Note: the PDK is modified. The flow below ran on ASAP7 with modified .lib files, in which the cells' delays, pin capacitances and power were randomly rescaled. The results are therefore not those of the original ASAP7. The other PDK files (.lef, .gds, wire RC) are unchanged.

==> src/rtl/uart_pkg.sv <==
// uart_pkg: types and constants shared by the UART transmit and receive paths.
//   uart_tx_state_t : transmit serializer state encoding
//   MIN_BAUD_DIV    : smallest usable baud divisor; smaller values are clamped up to it
package uart_pkg;

  localparam int MIN_BAUD_DIV = 2;

  typedef enum logic [2:0] {
    ST_IDLE,
    ST_FETCH,
    ST_LATCH,
    ST_START,
    ST_DATA,
    ST_PARITY,
    ST_STOP
  } uart_tx_state_t;

endpackage

==> src/rtl/uart_tx_serializer_if.sv <==
// uart_tx_serializer_if: registered read port of the TX FIFO.
//   fifo_empty : FIFO empty flag            (FIFO -> serializer)
//   fifo_rd_en : read strobe, one per byte  (serializer -> FIFO)
//   fifo_data  : read data, valid the cycle after fifo_rd_en (FIFO -> serializer)
interface uart_tx_serializer_if #(
  parameter int DATA_WIDTH = 8
) ();

  logic                  fifo_empty;
  logic                  fifo_rd_en;
  logic [DATA_WIDTH-1:0] fifo_data;

  modport master (
    input  fifo_empty,
    input  fifo_data,
    output fifo_rd_en
  );

  modport slave (
    output fifo_empty,
    output fifo_data,
    input  fifo_rd_en
  );

endinterface

==> src/rtl/uart_baud_tick.sv <==
// uart_baud_tick: loadable down-counter that strikes once per bit period.
//   clk, resetn : core clock, synchronous active-low reset
//   load_i      : force a reload (held high while no bit is on the line)
//   reload_i    : reload value, i.e. bit period minus one
//   strike_o    : high in the last cycle of each bit period
module uart_baud_tick #(
  parameter int DIV_WIDTH = 16
) (
  input  logic                 clk,
  input  logic                 resetn,
  input  logic                 load_i,
  input  logic [DIV_WIDTH-1:0] reload_i,
  output logic                 strike_o
);

  localparam logic [DIV_WIDTH-1:0] CNT_ONE = DIV_WIDTH'(1);

  logic [DIV_WIDTH-1:0] cnt_q;
  logic [DIV_WIDTH-1:0] cnt_d;

  assign strike_o = (cnt_q == '0);

  always_comb begin
    cnt_d = cnt_q - CNT_ONE;
    if (load_i || strike_o) begin
      cnt_d = reload_i;
    end
  end

  always_ff @(posedge clk) begin
    if (!resetn) begin
      cnt_q <= '0;
    end else begin
      cnt_q <= cnt_d;
    end
  end

endmodule

==> src/rtl/uart_tx_serializer.sv <==
// uart_tx_serializer: pops bytes from the TX FIFO and sends each as an async frame
// (start, LSB-first data, optional parity, 1 or 2 stop bits) on txd_o.
//   clk, resetn   : core clock, synchronous active-low reset
//   fifo          : TX FIFO read port (master side)
//   tx_en_i       : transmitter enable
//   baud_div_i    : cycles per bit, 0 and 1 act as 2
//   parity_en_i   : append parity bit;  parity_odd_i : 1 odd, 0 even
//   stop2_i       : two stop bits when high
//   txd_o         : registered serial output, idles high
//   busy_o        : high outside IDLE
//   tx_done_o     : one-cycle pulse in the final cycle of the last stop bit
//
// state   | meaning
// --------+--------------------------------------------------------------
// IDLE    | line high, waiting for tx_en and a non-empty FIFO
// FETCH   | fifo_rd_en high for one cycle
// LATCH   | fifo_data valid; byte and frame config captured
// START   | start bit (0)
// DATA    | data bits, LSB first
// PARITY  | parity bit from the accumulator
// STOP    | one or two stop bits (1); FIFO re-sampled on exit
module uart_tx_serializer
  import uart_pkg::*;
#(
  parameter int DATA_WIDTH = 8,
  parameter int DIV_WIDTH  = 16
) (
  input  logic                  clk,
  input  logic                  resetn,
  uart_tx_serializer_if.master  fifo,
  input  logic                  tx_en_i,
  input  logic [DIV_WIDTH-1:0]  baud_div_i,
  input  logic                  parity_en_i,
  input  logic                  parity_odd_i,
  input  logic                  stop2_i,
  output logic                  txd_o,
  output logic                  busy_o,
  output logic                  tx_done_o
);

  localparam int                   BCW      = $clog2(DATA_WIDTH);
  localparam logic [DIV_WIDTH-1:0] MIN_DIV  = DIV_WIDTH'(MIN_BAUD_DIV);
  localparam logic [DIV_WIDTH-1:0] DIV_ONE  = DIV_WIDTH'(1);
  localparam logic [BCW-1:0]       BIT_LAST = BCW'(DATA_WIDTH - 1);
  localparam logic [BCW-1:0]       BIT_ONE  = BCW'(1);

  uart_tx_state_t        state_q, state_d;
  logic [DATA_WIDTH-1:0] shift_q, shift_d;
  logic [DIV_WIDTH-1:0]  div_q, div_d;
  logic                  par_en_q, par_en_d;
  logic                  stop2_q, stop2_d;
  logic                  acc_q, acc_d;
  logic [BCW-1:0]        bit_cnt_q, bit_cnt_d;
  logic                  stop_cnt_q, stop_cnt_d;
  logic                  txd_q, txd_d;

  logic                  rd_en;
  logic                  tx_done;
  logic                  in_bit;
  logic                  strike;
  logic [DIV_WIDTH-1:0]  div_clamped;
  logic [DIV_WIDTH-1:0]  reload;

  assign div_clamped = (baud_div_i < MIN_DIV) ? MIN_DIV : baud_div_i;
  assign in_bit      = (state_q == ST_START) || (state_q == ST_DATA) ||
                       (state_q == ST_PARITY) || (state_q == ST_STOP);
  // Before START the counter is preloaded from the live input so the first
  // bit already runs at the divisor being latched this frame.
  assign reload      = in_bit ? (div_q - DIV_ONE) : (div_clamped - DIV_ONE);

  uart_baud_tick #(
    .DIV_WIDTH (DIV_WIDTH)
  ) u_baud_tick (
    .clk      (clk),
    .resetn   (resetn),
    .load_i   (!in_bit),
    .reload_i (reload),
    .strike_o (strike)
  );

  always_comb begin
    state_d    = state_q;
    shift_d    = shift_q;
    div_d      = div_q;
    par_en_d   = par_en_q;
    stop2_d    = stop2_q;
    acc_d      = acc_q;
    bit_cnt_d  = bit_cnt_q;
    stop_cnt_d = stop_cnt_q;
    rd_en      = 1'b0;
    tx_done    = 1'b0;

    unique case (state_q)
      ST_IDLE: begin
        if (tx_en_i && !fifo.fifo_empty) state_d = ST_FETCH;
      end
      ST_FETCH: begin
        rd_en   = 1'b1;
        state_d = ST_LATCH;
      end
      ST_LATCH: begin
        shift_d    = fifo.fifo_data;
        div_d      = div_clamped;
        par_en_d   = parity_en_i;
        stop2_d    = stop2_i;
        acc_d      = parity_odd_i;
        bit_cnt_d  = '0;
        stop_cnt_d = 1'b0;
        state_d    = ST_START;
      end
      ST_START: begin
        if (strike) state_d = ST_DATA;
      end
      ST_DATA: begin
        if (strike) begin
          acc_d   = acc_q ^ shift_q[0];
          shift_d = shift_q >> 1;
          if (bit_cnt_q == BIT_LAST) begin
            bit_cnt_d = '0;
            state_d   = par_en_q ? ST_PARITY : ST_STOP;
          end else begin
            bit_cnt_d = bit_cnt_q + BIT_ONE;
          end
        end
      end
      ST_PARITY: begin
        if (strike) state_d = ST_STOP;
      end
      ST_STOP: begin
        if (strike) begin
          if (stop2_q && !stop_cnt_q) begin
            stop_cnt_d = 1'b1;
          end else begin
            tx_done = 1'b1;
            state_d = (tx_en_i && !fifo.fifo_empty) ? ST_FETCH : ST_IDLE;
          end
        end
      end
      default: state_d = ST_IDLE;
    endcase

    // txd is registered, so it is derived from where the FSM is heading.
    unique case (state_d)
      ST_START:  txd_d = 1'b0;
      ST_DATA:   txd_d = shift_d[0];
      ST_PARITY: txd_d = acc_d;
      default:   txd_d = 1'b1;
    endcase
  end

  always_ff @(posedge clk) begin
    if (!resetn) begin
      state_q    <= ST_IDLE;
      shift_q    <= '0;
      div_q      <= '0;
      par_en_q   <= 1'b0;
      stop2_q    <= 1'b0;
      acc_q      <= 1'b0;
      bit_cnt_q  <= '0;
      stop_cnt_q <= 1'b0;
      txd_q      <= 1'b1;
    end else begin
      state_q    <= state_d;
      shift_q    <= shift_d;
      div_q      <= div_d;
      par_en_q   <= par_en_d;
      stop2_q    <= stop2_d;
      acc_q      <= acc_d;
      bit_cnt_q  <= bit_cnt_d;
      stop_cnt_q <= stop_cnt_d;
      txd_q      <= txd_d;
    end
  end

  assign fifo.fifo_rd_en = rd_en;
  assign txd_o           = txd_q;
  assign busy_o          = (state_q != ST_IDLE);
  assign tx_done_o       = tx_done;

endmodule

==> src/flat_wrapper.sv <==
// flat-port wrapper written by rule: the top's interface ports become plain ports
module uart_tx_serializer_flat import uart_pkg::*;
#(
  parameter int DATA_WIDTH = 8,
  parameter int DIV_WIDTH  = 16
)
  (clk, resetn, tx_en_i, baud_div_i, parity_en_i, parity_odd_i, stop2_i, txd_o, busy_o, tx_done_o, fifo_fifo_empty, fifo_fifo_data, fifo_fifo_rd_en);
  uart_tx_serializer_if #(.DATA_WIDTH(DATA_WIDTH)) fifo_i ();
  input  logic clk;
  input  logic resetn;
  input  logic tx_en_i;
  input  logic [DIV_WIDTH-1:0] baud_div_i;
  input  logic parity_en_i;
  input  logic parity_odd_i;
  input  logic stop2_i;
  output logic txd_o;
  output logic busy_o;
  output logic tx_done_o;
  input wire logic [$bits(fifo_i.fifo_empty)-1:0] fifo_fifo_empty;
  input wire logic [$bits(fifo_i.fifo_data)-1:0] fifo_fifo_data;
  output wire logic [$bits(fifo_i.fifo_rd_en)-1:0] fifo_fifo_rd_en;
  assign fifo_i.fifo_empty = fifo_fifo_empty;
  assign fifo_i.fifo_data = fifo_fifo_data;
  assign fifo_fifo_rd_en = fifo_i.fifo_rd_en;
  uart_tx_serializer #(.DATA_WIDTH(DATA_WIDTH), .DIV_WIDTH(DIV_WIDTH)) u_core (.clk(clk), .resetn(resetn), .fifo(fifo_i), .tx_en_i(tx_en_i), .baud_div_i(baud_div_i), .parity_en_i(parity_en_i), .parity_odd_i(parity_odd_i), .stop2_i(stop2_i), .txd_o(txd_o), .busy_o(busy_o), .tx_done_o(tx_done_o));
endmodule
==> config.mk <==
export PLATFORM = asap7
export DESIGN_NAME = uart_tx_serializer_flat
export DESIGN_NICKNAME = d
export VERILOG_FILES = /design/src/rtl/uart_pkg.sv /design/src/rtl/uart_tx_serializer_if.sv /design/src/rtl/uart_baud_tick.sv /design/src/rtl/uart_tx_serializer.sv /design/src/flat_wrapper.sv
export SDC_FILE = /design/constraint.sdc
export NUM_CORES = 1
export LEC_CHECK = 0
export BC_NLDM_LIB_FILES = /design/modified/asap7sc7p5t_AO_RVT_FF_nldm_211120.lib /design/modified/asap7sc7p5t_INVBUF_RVT_FF_nldm_220122.lib /design/modified/asap7sc7p5t_OA_RVT_FF_nldm_211120.lib /design/modified/asap7sc7p5t_SIMPLE_RVT_FF_nldm_211120.lib /design/modified/asap7sc7p5t_SEQ_RVT_FF_nldm_220123.lib
export BUFFER_PORTS_ARGS = -buffer_cell BUFx2_ASAP7_75t_R
export CAP_MARGIN = 20
export CORE_MARGIN = 0.75
export CORE_UTILIZATION = 54
export CORNER = BC
export CTS_CLUSTER_DIAMETER = 10
export DETAILED_ROUTE_END_ITERATION = 16
export PLACE_DENSITY = 0.8
export SLEW_MARGIN = 20
export SYNTH_ARGS = -nofsm -noshare
export SYNTH_HDL_FRONTEND = slang
export SYNTH_SLANG_ARGS = --single-unit
==> constraint.sdc <==
# times in ps, capacitances in fF
create_clock -name clk -period 320 [get_ports clk]
set_clock_uncertainty 10 [all_clocks]
set_input_delay 32 -clock clk [delete_from_list [all_inputs] [get_ports clk]]
set_output_delay 32 -clock clk [all_outputs]
set_load 1 [all_outputs]
==> asap7_excerpts/config.mk <==
# From asap7/config.mk (excerpt)
# A value set with ?= is a default, which the design's own settings replace.
export DONT_USE_CELLS          = *x1p*_ASAP7* *xp*_ASAP7*
export DONT_USE_CELLS          += SDF* ICG*
export IO_PLACER_H             ?= M4
export IO_PLACER_V             ?= M5
export MIN_ROUTING_LAYER       ?= M2
export MIN_CLK_ROUTING_LAYER   ?= M4
export MAX_ROUTING_LAYER       ?= M7
==> asap7_excerpts/tech.lef <==
# From asap7/lef/asap7_tech_1x_201209.lef (excerpt)
LAYER M1
  TYPE ROUTING ;
  DIRECTION VERTICAL ;
  PITCH 0.036 ;
  WIDTH 0.018 ;
END M1
LAYER M2
  TYPE ROUTING ;
  DIRECTION HORIZONTAL ;
  WIDTH 0.018 ;
  PITCH 0.045 0.036 ;
END M2
LAYER M3
  TYPE ROUTING ;
  DIRECTION VERTICAL ;
  PITCH 0.036 ;
  WIDTH 0.018 ;
END M3
LAYER M4
  TYPE ROUTING ;
  DIRECTION HORIZONTAL ;
  PITCH 0.048 ;
  WIDTH 0.024 ;
END M4
LAYER M5
  TYPE ROUTING ;
  DIRECTION VERTICAL ;
  PITCH 0.048 ;
  WIDTH 0.024 ;
END M5
LAYER M6
  TYPE ROUTING ;
  DIRECTION HORIZONTAL ;
  PITCH 0.064 ;
  WIDTH 0.032 ;
END M6
LAYER M7
  TYPE ROUTING ;
  DIRECTION VERTICAL ;
  PITCH 0.064 ;
  WIDTH 0.032 ;
  TYPE ROUTING ;
  DIRECTION VERTICAL ;
END M7
# From asap7/lef/asap7sc7p5t_28_R_1x_220121a.lef (excerpt)
SITE asap7sc7p5t
  CLASS CORE ;
  SIZE 0.054 BY 0.270 ;
END asap7sc7p5t
==> asap7_excerpts/setRC.tcl <==
# From asap7/setRC.tcl (excerpt)
# Resistance in kohm and capacitance in fF, per um of wire. Final timing uses extracted values instead.
set_layer_rc -layer M2 -resistance 4.62311E-02 -capacitance 1.84542E-01
set_layer_rc -layer M3 -resistance 3.63251E-02 -capacitance 1.53955E-01
set_layer_rc -layer M4 -resistance 2.03083E-02 -capacitance 1.89434E-01
set_layer_rc -layer M5 -resistance 1.93005E-02 -capacitance 1.71593E-01
set_layer_rc -layer M6 -resistance 1.18619E-02 -capacitance 1.76146E-01
set_layer_rc -layer M7 -resistance 1.25311E-02 -capacitance 1.47030E-01
set_wire_rc -signal -resistance 3.23151E-02 -capacitance 1.73323E-01
set_wire_rc -clock -resistance 5.13971E-02 -capacitance 1.44549E-01
==> asap7_excerpts/modified/cells.lib <==
/* Modified .lib (not the original ASAP7 values) */
/* An excerpt, not the whole library; the values are the modified ones that the flow read. It holds,
   for a selection of cell families, the type with the most instances after synthesis (run 1). Some
   cells of the worst setup path after synthesis (run 1) are included. Some of that path's arcs have
   their delay table, with only the index points near the path's slews and loads. Of an arc's
   conditions, only those that set its delay on the path are kept. The other tables are samples, cut
   to their first index points. Units and nominal conditions, the same in each file, are given once.
   Everything else is left out. */
/* /design/modified/asap7sc7p5t_AO_RVT_FF_nldm_211120.lib (modified) */
library (asap7sc7p5t_AO_RVT_FF_nldm_211120) {
  delay_model : table_lookup;
  capacitive_load_unit (1,ff);
  leakage_power_unit : "1pW";
  time_unit : "1ps";
  voltage_unit : "1V";
  nom_voltage : 0.77;
  lu_table_template (delay_template_7x7_x1) {
    variable_1 : input_net_transition;
    variable_2 : total_output_net_capacitance;
  }
  cell (AO21x1_ASAP7_75t_R) {
    area : 0.08748;
    leakage_power () {
      value : 36.9068;
    }
    pin (Y) {
      direction : output;
      function : "(A1 * A2) + (B)";
    }
    pin (A1) {
      direction : input;
      capacitance : 0.682009;
    }
    pin (A2) {
      direction : input;
      capacitance : 0.69759;
    }
    pin (B) {
      direction : input;
      capacitance : 0.697909;
    }
  }
  cell (AO221x1_ASAP7_75t_R) {
    area : 0.1458;
    pin (Y) {
      direction : output;
      function : "(A1 * A2) + (B1 * B2) + (C)";
      timing () {
        related_pin : "C";
        timing_sense : positive_unate;
        timing_type : combinational;
        when : "(A1 * !A2 * B1 * !B2)";
        cell_fall (delay_template_7x7_x1) {
          index_1 ("10, 20, 40");
          index_2 ("0.72, 1.44");
          values ( \
            "30.9443, 34.5493", \
            "34.1125, 37.7073", \
            "39.4933, 43.1623" \
          );
        }
      }
    }
    pin (A1) {
      direction : input;
      capacitance : 0.576838;
    }
    pin (A2) {
      direction : input;
      capacitance : 0.539233;
    }
    pin (B1) {
      direction : input;
      capacitance : 0.627479;
    }
    pin (B2) {
      direction : input;
      capacitance : 0.591345;
    }
    pin (C) {
      direction : input;
      capacitance : 0.587853;
    }
  }
}
/* /design/modified/asap7sc7p5t_INVBUF_RVT_FF_nldm_220122.lib (modified) */
library (asap7sc7p5t_INVBUF_RVT_FF_nldm_211120) {
  lu_table_template (delay_template_7x7_x1) {
    variable_1 : input_net_transition;
    variable_2 : total_output_net_capacitance;
  }
  cell (BUFx2_ASAP7_75t_R) {
    area : 0.0729;
    leakage_power () {
      value : 71.3225;
    }
    pin (Y) {
      direction : output;
      function : "A";
    }
    pin (A) {
      direction : input;
      capacitance : 0.455863;
    }
  }
  cell (BUFx3_ASAP7_75t_R) {
    area : 0.08748;
    pin (Y) {
      direction : output;
      function : "A";
      timing () {
        related_pin : "A";
        timing_sense : positive_unate;
        timing_type : combinational;
        cell_fall (delay_template_7x7_x1) {
          index_1 ("5, 10, 20");
          index_2 ("2.88, 5.76");
          values ( \
            "17.2321, 20.6276", \
            "19.251, 22.638", \
            "23.1016, 26.495" \
          );
        }
      }
    }
    pin (A) {
      direction : input;
      capacitance : 0.547875;
    }
  }
  cell (INVx1_ASAP7_75t_R) {
    area : 0.04374;
    leakage_power () {
      value : 15.0035;
    }
    pin (Y) {
      direction : output;
      function : "!A";
      timing () {
        related_pin : "A";
        timing_sense : negative_unate;
        timing_type : combinational;
        cell_rise (delay_template_7x7_x1) {
          index_1 ("5, 10");
          index_2 ("0.72, 1.44, 2.88");
          values ( \
            "4.27289, 5.8976, 9.07904", \
            "5.48885, 7.2811, 10.4482" \
          );
        }
      }
    }
    pin (A) {
      direction : input;
      capacitance : 0.74525;
    }
  }
}
/* /design/modified/asap7sc7p5t_OA_RVT_FF_nldm_211120.lib (modified) */
library (asap7sc7p5t_OA_RVT_FF_nldm_211120) {
  lu_table_template (delay_template_7x7_x1) {
    variable_1 : input_net_transition;
    variable_2 : total_output_net_capacitance;
  }
  power_lut_template (power_template_7x7_x1) {
    variable_1 : input_transition_time;
    variable_2 : total_output_net_capacitance;
  }
  cell (OA211x2_ASAP7_75t_R) {
    area : 0.11664;
    leakage_power () {
      value : 80.2051;
    }
    pin (Y) {
      direction : output;
      function : "(A1 * B * C) + (A2 * B * C)";
      internal_power () {
        related_pin : "C";
        when : "(!A1 * A2 * B)";
        rise_power (power_template_7x7_x1) {
          index_1 ("5, 10");
          index_2 ("1.44, 2.88");
          values ( \
            "0.321688, 0.330098", \
            "0.318705, 0.32683" \
          );
        }
      }
    }
    pin (A1) {
      direction : input;
      capacitance : 0.535754;
    }
    pin (A2) {
      direction : input;
      capacitance : 0.564715;
    }
    pin (B) {
      direction : input;
      capacitance : 0.432647;
    }
    pin (C) {
      direction : input;
      capacitance : 0.442788;
    }
  }
  cell (OAI21x1_ASAP7_75t_R) {
    area : 0.11664;
    pin (Y) {
      direction : output;
      function : "(!A1 * !A2) + (!B)";
      timing () {
        related_pin : "B";
        timing_sense : negative_unate;
        timing_type : combinational;
        when : "(!A1 * A2)";
        cell_rise (delay_template_7x7_x1) {
          index_1 ("10, 20");
          index_2 ("0.72, 1.44, 2.88");
          values ( \
            "7.61688, 9.3423, 12.1994", \
            "9.91216, 12.259, 15.9919" \
          );
        }
      }
    }
    pin (A1) {
      direction : input;
      capacitance : 1.22682;
    }
    pin (A2) {
      direction : input;
      capacitance : 1.06813;
    }
    pin (B) {
      direction : input;
      capacitance : 1.3651;
    }
  }
}
/* /design/modified/asap7sc7p5t_SIMPLE_RVT_FF_nldm_211120.lib (modified) */
library (asap7sc7p5t_SIMPLE_RVT_FF_nldm_250407) {
  lu_table_template (delay_template_7x7) {
    variable_1 : input_net_transition;
    variable_2 : total_output_net_capacitance;
  }
  power_lut_template (power_template_7x7) {
    variable_1 : input_transition_time;
    variable_2 : total_output_net_capacitance;
  }
  cell (AND3x1_ASAP7_75t_R) {
    area : 0.08748;
    cell_leakage_power : 29.6619;
    leakage_power () {
      value : 29.6619;
    }
    pin (Y) {
      direction : output;
      function : "(A * B * C)";
      timing () {
        related_pin : "A";
        timing_sense : positive_unate;
        timing_type : combinational;
        cell_rise (delay_template_7x7) {
          index_1 ("5, 10");
          index_2 ("0.72, 1.44");
          values ( \
            "12.9879, 15.0987", \
            "14.0233, 16.1224" \
          );
        }
      }
      internal_power () {
        related_pin : "C";
        rise_power (power_template_7x7) {
          index_1 ("5, 10");
          index_2 ("0.72, 1.44");
          values ( \
            "0.640961, 0.658367", \
            "0.622061, 0.63928" \
          );
        }
      }
    }
    pin (A) {
      direction : input;
      capacitance : 0.483458;
    }
    pin (B) {
      direction : input;
      capacitance : 0.453211;
    }
    pin (C) {
      direction : input;
      capacitance : 0.477609;
    }
  }
  cell (NAND2x1_ASAP7_75t_R) {
    area : 0.08748;
    cell_leakage_power : 55.4973;
    leakage_power () {
      value : 55.4973;
    }
    pin (Y) {
      direction : output;
      function : "(!A) + (!B)";
    }
    pin (A) {
      direction : input;
      capacitance : 0.787655;
    }
    pin (B) {
      direction : input;
      capacitance : 0.788801;
    }
  }
  cell (NAND2x2_ASAP7_75t_R) {
    area : 0.1458;
    pin (Y) {
      direction : output;
      function : "(!A) + (!B)";
      timing () {
        related_pin : "B";
        timing_sense : negative_unate;
        timing_type : combinational;
        cell_rise (delay_template_7x7) {
          index_1 ("20, 40");
          index_2 ("2.88, 5.76, 11.52");
          values ( \
            "10.8904, 14.6311, 21.1932", \
            "14.3665, 19.2766, 26.9678" \
          );
        }
      }
    }
    pin (A) {
      direction : input;
      capacitance : 1.53234;
    }
    pin (B) {
      direction : input;
      capacitance : 1.62188;
    }
  }
  cell (NOR2x1_ASAP7_75t_R) {
    area : 0.08748;
    cell_leakage_power : 19.7253;
    leakage_power () {
      value : 19.7253;
    }
    pin (Y) {
      direction : output;
      function : "(!A * !B)";
      timing () {
        related_pin : "B";
        timing_sense : negative_unate;
        timing_type : combinational;
        cell_fall (delay_template_7x7) {
          index_1 ("10, 20, 40");
          index_2 ("0.72, 1.44, 2.88");
          values ( \
            "8.29968, 10.6146, 14.7177", \
            "10.308, 13.369, 18.2641", \
            "13.006, 16.9848, 23.4087" \
          );
        }
      }
    }
    pin (A) {
      direction : input;
      capacitance : 1.10033;
    }
    pin (B) {
      direction : input;
      capacitance : 1.11523;
    }
  }
  cell (OR3x1_ASAP7_75t_R) {
    area : 0.08748;
    cell_leakage_power : 32.763;
    leakage_power () {
      value : 32.763;
    }
    pin (Y) {
      direction : output;
      function : "(A) + (B) + (C)";
    }
    pin (A) {
      direction : input;
      capacitance : 0.503345;
    }
    pin (B) {
      direction : input;
      capacitance : 0.472154;
    }
    pin (C) {
      direction : input;
      capacitance : 0.497626;
    }
  }
  cell (OR5x1_ASAP7_75t_R) {
    area : 0.11664;
    pin (Y) {
      direction : output;
      function : "(A) + (B) + (C) + (D) + (E)";
      timing () {
        related_pin : "D";
        timing_sense : positive_unate;
        timing_type : combinational;
        cell_fall (delay_template_7x7) {
          index_1 ("20, 40, 80");
          index_2 ("0.72, 1.44");
          values ( \
            "42.0026, 45.9732", \
            "45.4901, 49.4969", \
            "50.2605, 54.3914" \
          );
        }
      }
    }
    pin (A) {
      direction : input;
      capacitance : 0.436852;
    }
    pin (B) {
      direction : input;
      capacitance : 0.402308;
    }
    pin (C) {
      direction : input;
      capacitance : 0.400765;
    }
    pin (D) {
      direction : input;
      capacitance : 0.401078;
    }
    pin (E) {
      direction : input;
      capacitance : 0.43247;
    }
  }
  cell (XNOR2x2_ASAP7_75t_R) {
    area : 0.16038;
    cell_leakage_power : 83.3571;
    leakage_power () {
      value : 83.3571;
    }
    pin (Y) {
      direction : output;
      function : "(A * B) + (!A * !B)";
      timing () {
        related_pin : "A";
        timing_sense : non_unate;
        timing_type : combinational;
        cell_rise (delay_template_7x7) {
          index_1 ("5, 10, 20");
          index_2 ("1.44, 2.88");
          values ( \
            "30.8956, 34.274", \
            "32.6171, 36.0036", \
            "35.6302, 39.0124" \
          );
        }
      }
    }
    pin (A) {
      direction : input;
      capacitance : 1.01731;
    }
    pin (B) {
      direction : input;
      capacitance : 0.95348;
    }
  }
}
/* /design/modified/asap7sc7p5t_SEQ_RVT_FF_nldm_220123.lib (modified) */
library (asap7sc7p5t_SEQ_RVT_FF_nldm_220123) {
  lu_table_template (delay_template_7x7) {
    variable_1 : input_net_transition;
    variable_2 : total_output_net_capacitance;
  }
  power_lut_template (passive_power_template_7x1) {
    variable_1 : input_transition_time;
  }
  cell (DFFHQNx1_ASAP7_75t_R) {
    area : 0.2916;
    leakage_power () {
      value : 123.572;
    }
    pin (QN) {
      direction : output;
      function : "IQN";
      timing () {
        related_pin : "CLK";
        timing_sense : non_unate;
        timing_type : rising_edge;
        cell_fall (delay_template_7x7) {
          index_1 ("5, 10");
          index_2 ("0.72, 1.44");
          values ( \
            "38.343, 42.5889", \
            "40.1577, 44.4073" \
          );
        }
      }
    }
    pin (CLK) {
      direction : input;
      capacitance : 0.386287;
      internal_power () {
        when : "(!D * !QN)";
        fall_power (passive_power_template_7x1) {
          index_1 ("5, 10");
          values ( \
            "1.27739, 1.26708" \
          );
        }
      }
    }
    pin (D) {
      direction : input;
      capacitance : 0.459799;
    }
    ff (IQN,IQNN) {
      clocked_on : "CLK";
      next_state : "!D";
    }
  }
}
The following results are with the modified .lib, not the original.
---- Word level (Yosys, flattened, before mapping) ----
Cells that the tools add are included.
storage, ports and cells
  bits of input ports ..................... 31
  output and inout port bits .............. 4
  register bits ........................... 51
  logic and storage cells ................. 74
operators by class
  reductions and logical operators ........ 16
  equality and inequality tests ........... 13
  muxes and demuxes ....................... 28
  magnitude comparators ................... 1
  add/subtract/negate cells ............... 4
  bitwise gates (word level) .............. 1
operators by type and width
  cell                                                                   count
  16-bit 2-to-1 mux                                                      3
  16-bit by 1-bit subtractor with 16-bit output, second input constant   3
  3-bit 2-to-1 mux                                                       9
  3-bit case mux with 7 select lines                                     1
  3-bit == test, second input constant                                   6
  16-bit logical NOT                                                     1
  16-bit by 2-bit < comparator with 1-bit output, second input constant  1
  8-bit case mux with 2 select lines                                     1
  3-bit by 2-bit == test with 1-bit output, second input constant        3
  1-bit 2-to-1 mux                                                       8
  8-bit 2-to-1 mux                                                       1
  2-bit inequality test, second input constant                           3
  3-bit case mux with 2 select lines                                     1
  1-bit logical OR                                                       4
  1-bit case mux with 2 select lines                                     2
  2-bit nonzero test                                                     2
  3-bit by 1-bit adder with 3-bit output, second input constant          1
  3-bit by 1-bit == test with 1-bit output, second input constant        1
  1-bit logical NOT                                                      3
  3-bit logical NOT                                                      1
  1-bit case mux with 3 select lines                                     1
  3-bit AND reduction                                                    1
  3-bit nonzero test                                                     1
  1-bit logical AND                                                      2
  3 further kinds                                                        3

---- Longest topological paths before layout ----
Gate-level depths: netlist (run 1).
  word-level depth ........................ 8
  mapped depth ............................ 10
  gate-level depth less buffers ........... 7

---- Modules after synthesis ----
A second synthesis (run 1) with hierarchy kept.
second synthesis, totals
  cell total of the unflattened synthesis .. 383
  area total of the unflattened synthesis .. 47.516 um2
modules (own cells, without submodules)
  module              area an instance (um2)  instances  sequential area each (um2)  cells each
  uart_tx_serializer  34.365                  1          10.206                      286
  uart_baud_tick      13.151                  1          4.666                       97

---- Least setup slack after synthesis (run 1) ----
OpenSTA, ideal clock, no wires.
  kind .................................... reg2reg
  start point ............................. register u_core.state_q[0]
  end point ............................... register u_core.u_baud_tick.cnt_q[10]
  slack ................................... -0.2 ps
  arrival ................................. 292.6 ps
  stages on the path, launching flop included .. 10
  library setup time ...................... 17.5 ps
  required time ........................... 292.5 ps
  clock period less this slack ............ 320.2 ps
  cell sequence ........................... DFFHQNx1 > BUFx3 > OR3x2 > NAND2x2 > BUFx6f > NOR2x1 > AO221x1 > OR4x2 > OR5x1 > OAI21x1
on the way
  cells in the longest elaborated chain, start to end .. 7
  elaborated cells between the ends (all ways) .. 11
ends and longest elaborated chain
  what                                                                       line                       text
  start: declaration                                                         uart_tx_serializer.sv:47   uart_tx_state_t state_q, state_d;
  start signal: assignment                                                   uart_tx_serializer.sv:163  state_q <= state_d;
  3-bit by 2-bit == test with 1-bit output or 3-bit == test (tied branches)  uart_tx_serializer.sv:65   assign in_bit = (state_q == ST_START) || (state_q == ST_DATA) ||
  1-bit logical OR (2 in a row)                                              uart_tx_serializer.sv:65
  1-bit logical OR *                                                         uart_tx_serializer.sv:66   (state_q == ST_PARITY) || (state_q == ST_STOP);
  1-bit logical NOT                                                          uart_tx_serializer.sv:76   .load_i (!in_bit),
  1-bit logical OR                                                           uart_baud_tick.sv:25       if (load_i || strike_o) begin
  16-bit 2-to-1 mux *                                                        uart_baud_tick.sv:25
  end signal: assignment                                                     uart_baud_tick.sv:34       cnt_q <= cnt_d;
  end: declaration                                                           uart_baud_tick.sv:18       logic [DIV_WIDTH-1:0] cnt_q;
Every way passes the cells marked *; elsewhere a longest branch is shown, timed or not.
A chain may end at the register's enable or synchronous reset.

---- Worst setup path in the final report (run 1) ----
Ends and elaborated chain as after synthesis.

---- Use of the excerpt's cells after synthesis (run 1) ----
instances and area
  library cell      count  area (um2)
  DFFHQNx1          51     14.872
  AND3x1            31     2.712
  NAND2x1           30     2.624
  NOR2x1            27     2.362
  INVx1             27     1.181
  OA211x2           24     2.799
  BUFx2             19     1.385
  AO21x1            17     1.487
  OR3x1             16     1.400
  AO221x1           12     1.750
  OAI21x1           5      0.583
  OR5x1             5      0.583
  BUFx3             3      0.262
  XNOR2x2           2      0.321
  NAND2x2           1      0.146
  other types (20)  122    14.216
  all cells         392    48.683

---- Slew, load and delay along the worst setup path after synthesis (run 1) ----
OpenSTA, ideal clock, no wires.
start of the path
  kind .................................... reg2reg
  launch clock arrival .................... 0.0 ps
arc by arc
  library cell  timing arc  edge in and out  input slew (ps)  fanout  output load (fF)  arc delay (ps)  output arrival (ps)
  DFFHQNx1      CLK -> QN   rise -> fall     0.0              1       0.55              35.5            35.5
  BUFx3         A -> Y      fall -> fall     14.1             9       5.40              23.8            59.3
  OR3x2         B -> Y      fall -> fall     15.4             6       3.91              38.5            97.8
  NAND2x2       B -> Y      fall -> rise     21.0             9       7.40              16.7            114.5
  BUFx6f        A -> Y      rise -> rise     27.0             10      11.15             26.2            140.7
  NOR2x1        B -> Y      rise -> fall     18.7             2       1.64              13.7            154.4
  AO221x1       C -> Y      fall -> fall     18.9             3       1.35              36.9            191.3
  OR4x2         B -> Y      fall -> fall     16.7             8       3.75              46.4            237.7
  OR5x1         D -> Y      fall -> fall     23.0             1       1.37              46.1            283.8
  OAI21x1       B -> Y      fall -> rise     18.8             1       0.46              8.8             292.6
at the end point
  arrival ................................. 292.6 ps
  required time ........................... 292.5 ps
  slack ................................... -0.2 ps

The following results are with the modified .lib, not the original.
==> run summary, run 1 <==
===============================================================================================
Post-DR vias/cell                                                                          7.89
# fillers                                                                                   435
Sequential Area                                                                      14.9 sq um
Number of buffers added by the clock tree synthesis step                                      5
Fin Setup TNS                                                                          -2.13 ps
Worst relative slew slack                                                                 0.680
Max Cap Viol                                                                                  0
Setup slack, reg-to-reg                                                                   -2 ps
Total number of placement rows                                                               34
Reg2reg start                                                                      u_core.state_q[0]
Synth area leader                                                                  DFFHQNx1_ASAP7_75t_R
Floorplan die height                                                               11.0 microns
Placer Congestion                                                                         0.558
Depth of the worst hold-timing path                                                           2
Highest ir drop seen on vdd                                                             3640 uV
Endpoint of the worst hold path                                                    u_core.div_q[3]
Synth Cell Area                                                                      48.7 sq um
Die Footprint                                                                         121 sq um
Final cell count without fillers                                                            527
Clock net sink count                                                                         51
Initial Util                                                                              0.561
Number of design rule violations left after detail routing                                    0
Largest stage delay, worst path                                                           57 ps
Synthesis Warnings                                                                            1
Minimum hold slack                                                                      1.76 ps
Ordered cell list for the critical path                                            OR3x2 -> NAND2x2 -> BUFx6f -> NOR2x2 -> AO221x1 -> OR4x2 -> OR5x1 -> OAI21x1
Count of antenna-violating nets left after detailed routing                                   0
Detailed Place HPWL                                                                 793 microns
Clock input transition at the sequential cells of the worst setup and hold paths          37 ps
Final Hold Violating Endpoints                                                                0
Number of diodes                                                                              0
Violated checks                                                                    setup timing
Number of pins with negative max-slew slack in the final report                               0
Cell variety after synth                                                                     35
Wire length of the first global-routing pass                                            1.65 mm
CTS HTree Levels                                                                              2
Post-synthesis register bit count                                                            51
Maximum fanout along the worst path                                                           8
Count of input and output buffers                                                            34
Total power divided by cell area                                                   13,700 nW/um^2
Total gr overflow                                                                             0
Clock root cell                                                                    BUFx2_ASAP7_75t_R
Final instance area                                                                  57.0 sq um
Placement Cell Area                                                                  54.2 sq um
Fraction of the cycle the final worst path needs                                           1.01
Fraction of final layout cells with drive strength greater than 1                         0.397
Data arrival at the endpoint of the critical path                                        350 ps
Cell type of the slowest stage on the worst timing path                            DFFHQNx1_ASAP7_75t_R
Type of the most critical hold path                                                primary input to flip-flop
Crit path kind                                                                     flip-flop to flip-flop
Sequential area share after synthesis                                                     0.305
Most area-consuming cells after synthesis                                          DFFHQNx1_ASAP7_75t_R (31%), OA211x2_ASAP7_75t_R (5.8%), AND3x1_ASAP7_75t_R (5.6%)
Count of vias placed by the detailed router                                               4,158
Static leakage power                                                                  0.0251 uW
Layout area overhead                                                                      17.1%
Top_reg_cell synth                                                                 DFFHQNx1_ASAP7_75t_R
Drt total wl                                                                            1.07 mm
Status                                                                             finished, violations left
Die outline width                                                                  11.0 microns
Number of nets produced by synthesis                                                        423
Fraction of synthesis flops using an asynchronous set or reset pin                            0
Crit. End Element                                                                     flip-flop
Post-synthesis cell count                                                                   392
Area of the multi-input gates                                                        30.9 sq um
Crit start category                                                                   flip-flop
Average instance area after synthesis                                               0.124 sq um
Clock tree buffer depth                                                                       2
Origin of the worst min-delay path                                                 baud_div_i[3]
Maximum number of pins on one net before global-route repair                                 32
Period minus WS final                                                                    322 ps
Tot GR Track Use                                                                          0.104
Max Freq                                                                               3100 MHz
Clock network latency to the later pin of the worst-skew pair                             51 ps
Post-synth top area share                                                                 0.305
Actual transition at the worst max-transition pin                                        103 ps
Final nets                                                                                  489
Post-layout utilization of the core                                                       0.657
Via count of the first global-routing pass                                                3,610
Capturing point of the worst reg2reg path                                          u_core.u_baud_tick.cnt_q[10]
# placed instances                                                                          502
Placeable Area                                                                       86.8 sq um
Setup-violating endpoint count in the final report                                            1
RSZ-0062 raised after global routing                                                       true
Number of search-and-repair iterations in the first detailed-routing pass                     4
Fin worst setup slack                                                                  -2.13 ps
Detailed-route wire length per cell                                                2.03 microns
Cell depth of the worst flop-to-flop path                                                     8
Count of routing violations after the opening detailed-route iteration                      154
Io pins                                                                                      35
CP Data Required Time                                                                    348 ps
CTS tree                                                                                  built
===============================================================================================
==> sequential cells by signal (all words and copies together), names as in the netlist <==
register                  flops
u_core.div_q                 16
u_core.u_baud_tick.cnt_q     16
u_core.shift_q                8
u_core.bit_cnt_q              3
u_core.state_q                3
u_core.acc_q                  1
u_core.par_en_q               1
u_core.stop2_q                1
u_core.stop_cnt_q             1
u_core.txd_o                  1
==> layout by cell type (no fill, tap or decap), types with 21 or more instances in the layout <==
cell | netlist | layout
DFFHQNx1_ASAP7_75t_R | 51 | 51
BUFx2_ASAP7_75t_R | 19 | 42
BUFx3_ASAP7_75t_R | 3 | 40
AND3x1_ASAP7_75t_R | 31 | 31
NAND2x1_ASAP7_75t_R | 30 | 30
INVx1_ASAP7_75t_R | 27 | 29
OA211x2_ASAP7_75t_R | 24 | 24
NOR2x1_ASAP7_75t_R | 27 | 23
OA21x2_ASAP7_75t_R | 22 | 22
AND4x1_ASAP7_75t_R | 21 | 21
AND2x2_ASAP7_75t_R | 21 | 21
==> through the flow <==
step	setup slack (ps)	power, uW
final	-2.13	781
after global routing	-7.67	792
after CTS	0.444	772
after detailed placement	-6.84	640
after global placement	-2.55	638
after floorplan	0.496	605
==> area by class of cell <==
cell class	instances	area share
clock inverter	2	0.00153
inverter	27	0.0207
sequential	51	0.261
tap	68	0.0348
clock buffer	6	0.0120
multi-input combinational	289	0.542
timing repair buffer	84	0.129
==> power by group <==
part	switching (uW)	leakage (uW)	internal, uW
registers	11.9	0.00677	457
logic	62.4	0.0179	103
clock network	65.9	0.000461	80.2
total	140	0.0251	640
==> how the worst max path moves through the flow <==
| stage | startpoint | endpoint | slack, ps | cells after the start |
|---|---|---|---|---|
| 6_report | u_core.state_q[0] | u_core.u_baud_tick.cnt_q[10] | -2 | 8 |
| 5_1_grt | u_core.state_q[0] | u_core.u_baud_tick.cnt_q[10] | -8 | 8 |
| 4_1_cts | u_core.state_q[0] | u_core.u_baud_tick.cnt_q[10] | 0.4 | 8 |
| 3_5_place_dp | baud_div_i[9] | u_core.u_baud_tick.cnt_q[10] | -7 | 8 |
| 3_3_place_gp | baud_div_i[9] | u_core.u_baud_tick.cnt_q[10] | -3 | 8 |
| 2_1_floorplan | u_core.state_q[0] | u_core.u_baud_tick.cnt_q[10] | 0.5 | 8 |
==> synth_stat cells, drive strengths merged, types with 7 or more instances <==
| master | n |
|---|---|
| AOI221 | 12 |
| OA211 | 24 |
| AND3 | 31 |
| OR4 | 12 |
| BUF | 25 |
| NAND2 | 31 |
| DFFHQN | 51 |
| AND2 | 21 |
| OA21 | 22 |
| AO21 | 19 |
| INV | 27 |
| OR3 | 17 |
| AO32 | 7 |
| AO221 | 13 |
| AND4 | 21 |
| NOR2 | 27 |
==> kinds of logic (layout without fill, tap and decap cells) <==
| group | count (synthesis) | after routing | share of synthesized area |
|---|---|---|---|
| xor+xnor | 3 | 3 | 0.00988 |
| simple gates | 174 | 174 | 0.330 |
| compound gates | 112 | 112 | 0.289 |
| flops | 51 | 51 | 0.305 |
| buf+inv | 52 | 119 | 0.0659 |
==> routing by layer <==
metal	GRT usage	vias to the layer above	wire, microns
M7	0	-	0
M5	0.0210	0	20
M2	0.252	2175	395
M1	-	1603	-
M6	0	0	0
M4	0.0215	25	134
M3	0.208	355	522
==> worst max-delay path: cells and delay by family, from the launching register on <==
| family | cells | cell delay, ps |
|---|---|---|
| AO/OA/AOI/OAI | 2 | 46 |
| buffers and inverters | 1 | 27 |
| flip-flops | 1 | 57 |
| AND/OR/NAND/NOR | 5 | 165 |
==> repair_timing <==
action                                 in CTS  in global routing
hold buffers                                2                  1
resized for setup                           0                 16
setup endpoints to repair                   2                  4
pin swaps                                   1                  7
cloned                                      0                  0
setup buffers                               5                  9
endpoints found under the hold margin       2                  1
(Power assumes the default switching activity.)
==> run 2: changes to the inputs <==
--- a/config.mk
+++ b/config.mk
@@ -17,4 +17,6 @@
 export SLEW_MARGIN = 20
 export SYNTH_ARGS = -nofsm -noshare
 export SYNTH_HDL_FRONTEND = slang
+export SYNTH_HIERARCHICAL = 1
+export SYNTH_MINIMUM_KEEP_SIZE = 0
 export SYNTH_SLANG_ARGS = --single-unit
The following results are with the modified .lib, not the original.
==> run 2 against run 1 <==
  * The run now ends clean
  * Worst setup slack better by 21 ps
  * Cell area is 8.1% lower
  * Die area is 2.1% lower
  * Synthesized cell count is 2.3% lower
  * Clock power hardly changed
  * Via count is 15% lower
  * Worst hold slack better by 0.57 ps
  * Global-route usage is 1.6 points lower
  * Flip-flop and latch count stayed put
==> run summary, run 2 <==
===============================================================================================
Status                                                                             complete, no violations
Post-layout utilization of the core                                                       0.611   -0.0460
Count of antenna-violating nets left after detailed routing                                   0   unchanged
Setup crit end                                                                     u_core/txd_o
Maximum fanout along the worst path                                                          11   +3
Placeable Area                                                                       85.8 sq um   -1.1%
Launching element of the worst setup path                                          u_core/u_baud_tick/cnt_q[6]
Origin of the worst min-delay path                                                 baud_div_i[4]
Data arrival at the endpoint of the critical path                                        337 ps   -13 ps
Final instance area                                                                  52.4 sq um   -8.1%
Count of vias placed by the detailed router                                               3,524   -15%
Top_reg_cell synth                                                                 DFFHQNx1_ASAP7_75t_R
Initial Util                                                                              0.554   -0.00712
# placed instances                                                                          474   -5.6%
CP Data Required Time                                                                    356 ps   +8 ps
Floorplan die height                                                               10.9 microns   -1.0%
Maximum number of pins on one net before global-route repair                                 49   +53%
Clock net sink count                                                                         51   unchanged
Number of pins with negative max-slew slack in the final report                               0   unchanged
Area of the multi-input gates                                                        29.0 sq um   -6.2%
# fillers                                                                                   431   -0.92%
Die Footprint                                                                         118 sq um   -2.1%
Most instantiated cells after synthesis                                            DFFHQNx1_ASAP7_75t_R (51), NOR2x1_ASAP7_75t_R (31), AO21x1_ASAP7_75t_R (30), AND3x1_ASAP7_75t_R (27)
Fraction of final layout cells with drive strength greater than 1                         0.401   +0.00443
Buffer and inverter count on the worst path                                                   0   -1
Number of search-and-repair iterations in the first detailed-routing pass                     4   unchanged
Total number of placement rows                                                               34   unchanged
Fraction of the cycle the final worst path needs                                          0.940   -0.0667
Number of design rule violations left after detail routing                                    0   unchanged
Number of diodes                                                                              0   unchanged
Die outline width                                                                  10.9 microns   -1.0%
Fin worst setup slack                                                                   19.2 ps   +21.3 ps
Crit path max-delay family                                                         simple AND/OR/NAND/NOR gates
Resized Gates After CTS                                                                       0   unchanged
Fin Setup TNS                                                                              0 ps   +2.13 ps
Post-synthesis register bit count                                                            51   unchanged
Clock network latency to the later pin of the worst-skew pair                             50 ps   about the same
Crit. path cell count                                                                         8   unchanged
Leading cell type in the layout, fill and taps excluded                            DFFHQNx1_ASAP7_75t_R
Placer Congestion                                                                         0.555   -0.66%
Sequential Area                                                                      14.9 sq um   unchanged
Total power divided by cell area                                                   15,300 nW/um^2   +12%
Clock input transition at the sequential cells of the worst setup and hold paths          36 ps   about the same
Most area-consuming cells after synthesis                                          DFFHQNx1_ASAP7_75t_R (31%), NOR2x1_ASAP7_75t_R (5.7%), OA21x2_ASAP7_75t_R (5.6%)
RSZ-0062 raised after global routing                                                      false
Cell type of the slowest stage on the worst timing path                            DFFHQNx1_ASAP7_75t_R
Count of input and output buffers                                                            34   unchanged
Type of the most critical hold path                                                primary input to flip-flop
Synthesis Warnings                                                                           34   +33
Crit path kind                                                                     flip-flop to flip-flop
Crit. End Element                                                                     flip-flop
Largest stage delay, worst path                                                           62 ps   +6 ps
Worst slack, placed                                                                     17.3 ps   +24.1 ps
Post-synth top area share                                                                 0.313   +0.00750
Fraction of synthesis flops using an asynchronous set or reset pin                            0   unchanged
Dominant cell type by count on the critical path                                   AND4x1_ASAP7_75t_R
Total gr overflow                                                                             0   unchanged
Registers with the most flip-flops                                                 u_core/div_q (16), u_core/u_baud_tick/cnt_q (16), u_core/shift_q (8)
Top library cells by usage in the layout, fill and taps aside                      DFFHQNx1_ASAP7_75t_R (51), BUFx2_ASAP7_75t_R (49), NOR2x1_ASAP7_75t_R (31), AO21x1_ASAP7_75t_R (30), AND3x1_ASAP7_75t_R (27)
Io pins                                                                                      35   unchanged
Sequential area share after synthesis                                                     0.313   +0.00750
Final cell count without fillers                                                            492   -6.6%
Actual transition at the worst max-transition pin                                        144 ps   +41.1 ps
Static leakage power                                                                  0.0222 uW   -11%
Cell depth of the worst flop-to-flop path                                                     8   unchanged
Final nets                                                                                  454   -7.2%
Ordered cell list for the critical path                                            AND4x1 -> AND3x1 -> AND5x1 -> AND4x1 -> OR2x2 -> OA21x2 -> AND4x1 -> OAI21x1
Drt total wl                                                                        862 microns   -20%
CTS tree                                                                                  built
Wire length of the first global-routing pass                                            1.42 mm   -14%
Worst relative slew slack                                                                 0.551   -0.129
Max Freq                                                                               3320 MHz   +7.1%
Most common cell in the netlist                                                    DFFHQNx1_ASAP7_75t_R
Setup-violating endpoint count in the final report                                            0   -1
Detailed-route wire length per cell                                                1.75 microns   -14%
Highest ir drop seen on vdd                                                             3290 uV   -9.5%
Placement Cell Area                                                                  50.9 sq um   -6.1%
Capturing point of the worst reg2reg path                                          u_core/txd_o
Synth area leader                                                                  DFFHQNx1_ASAP7_75t_R
Synth Cell Area                                                                      47.5 sq um   -2.4%
Clock root cell                                                                    BUFx2_ASAP7_75t_R
Setup slack, reg-to-reg                                                                   19 ps   +21 ps
Max Cap Viol                                                                                  0   unchanged
Layout area overhead                                                                      10.3%
Count of routing violations after the opening detailed-route iteration                       53   -66%
Detailed Place HPWL                                                                 633 microns   -20%
Cell variety after synth                                                                     32   -8.6%
Post-synthesis cell count                                                                   383   -2.3%
Average instance area after synthesis                                               0.124 sq um   -0.10%
Number of nets produced by synthesis                                                        414   -2.1%
Crit start category                                                                   flip-flop
Post-DR vias/cell                                                                          7.16   -9.2%
CTS HTree Levels                                                                              2   unchanged
Number of buffers added by the clock tree synthesis step                                      5   unchanged
Via count of the first global-routing pass                                                3,278   -9.2%
Period minus WS final                                                                    301 ps   -21.3 ps
Final Hold Violating Endpoints                                                                0   unchanged
Reg2reg start                                                                      u_core/u_baud_tick/cnt_q[6]
Tot GR Track Use                                                                         0.0875   -0.0164
Clock tree buffer depth                                                                       2   unchanged
===============================================================================================
run 2: cell count changes in the layout (fill, tap and decap cells not counted), moves of 10 or more:
| cell | previous run | this run |
|---|---|---|
| AO21x1_ASAP7_75t_R | 16 | 30 |
| AO221x1_ASAP7_75t_R | 10 | 0 |
| AOI221x1_ASAP7_75t_R | 12 | 0 |
| BUFx3_ASAP7_75t_R | 40 | 16 |
| OR3x1_ASAP7_75t_R | 16 | 4 |
| XNOR2x2_ASAP7_75t_R | 2 | 16 |
run 2: worst min-delay path by stage:
stage,to,depth (start not counted),slack [ps]
6_report,u_core/div_q[4],2,2
5_1_grt,u_core/div_q[4],2,0.3
4_1_cts,u_core/div_q[9],2,0.2
3_5_place_dp,u_core/shift_q[7],3,44
3_3_place_gp,u_core/shift_q[7],3,43
2_1_floorplan,u_core/shift_q[7],2,27
run 2: per-stage QoR:
stage | power (uW) | hold WS [ps]
6_report | 802 | 2.33
5_1_grt | 817 | 0.262
4_1_cts | 799 | 0.172
3_5_place_dp | 665 | 43.7
3_3_place_gp | 663 | 42.7
2_1_floorplan | 639 | 27.0
run 2: where the power goes:
part           internal [uW]  switching (uW)  total (uW)
combinational            116            61.8         178
sequential               461            15.3         476
clock                   81.3            66.9         148
run 2: what timing repair did:
item                                   CTS  global route
endpoints found under the hold margin    2             8
setup buffers                            0             0
hold buffers                             2             8
run 2: worst reg2reg max path, stage delays in order, from the launching register on:
cell and delay (ps):
DFFHQNx1_ASAP7_75t_R 62, AND4x1_ASAP7_75t_R 27, AND3x1_ASAP7_75t_R 18, AND5x1_ASAP7_75t_R 40
AND4x1_ASAP7_75t_R 32, OR2x2_ASAP7_75t_R 44, OA21x2_ASAP7_75t_R 35, AND4x1_ASAP7_75t_R 20
OAI21x1_ASAP7_75t_R 9
run 2: layout make-up:
| class | instances | area share |
|---|---|---|
| multi-input cells | 278 | 0.552 |
| flip-flops and latches | 51 | 0.284 |
| repair buffers | 60 | 0.0879 |
| well taps | 68 | 0.0378 |
| inverters | 27 | 0.0231 |
| clock buffers | 6 | 0.0131 |
| clock inverters | 2 | 0.00222 |
run 2: cells by family after synthesis:
| kind of cell | after synthesis | synth area share |
|---|---|---|
| AO/OA/AOI/OAI | 114 | 0.264 |
| XOR/XNOR | 19 | 0.0641 |
| buffers and inverters | 54 | 0.0776 |
| flip-flops | 51 | 0.313 |
| AND/OR/NAND/NOR | 145 | 0.281 |
run 2: per-layer routing:
layer / wire length, microns / vias up / GRT usage / part of all wire
M2: 364 / 1863 / 0.208 / 0.42
M5: 19 / 0 / 0.0195 / 0.022
M7: 0 / - / 0 / 0
M4: 59 / 27 / 0.0187 / 0.068
M3: 418 / 202 / 0.176 / 0.48
M1: - / 1432 / - / -
M6: 0 / 0 / 0 / 0
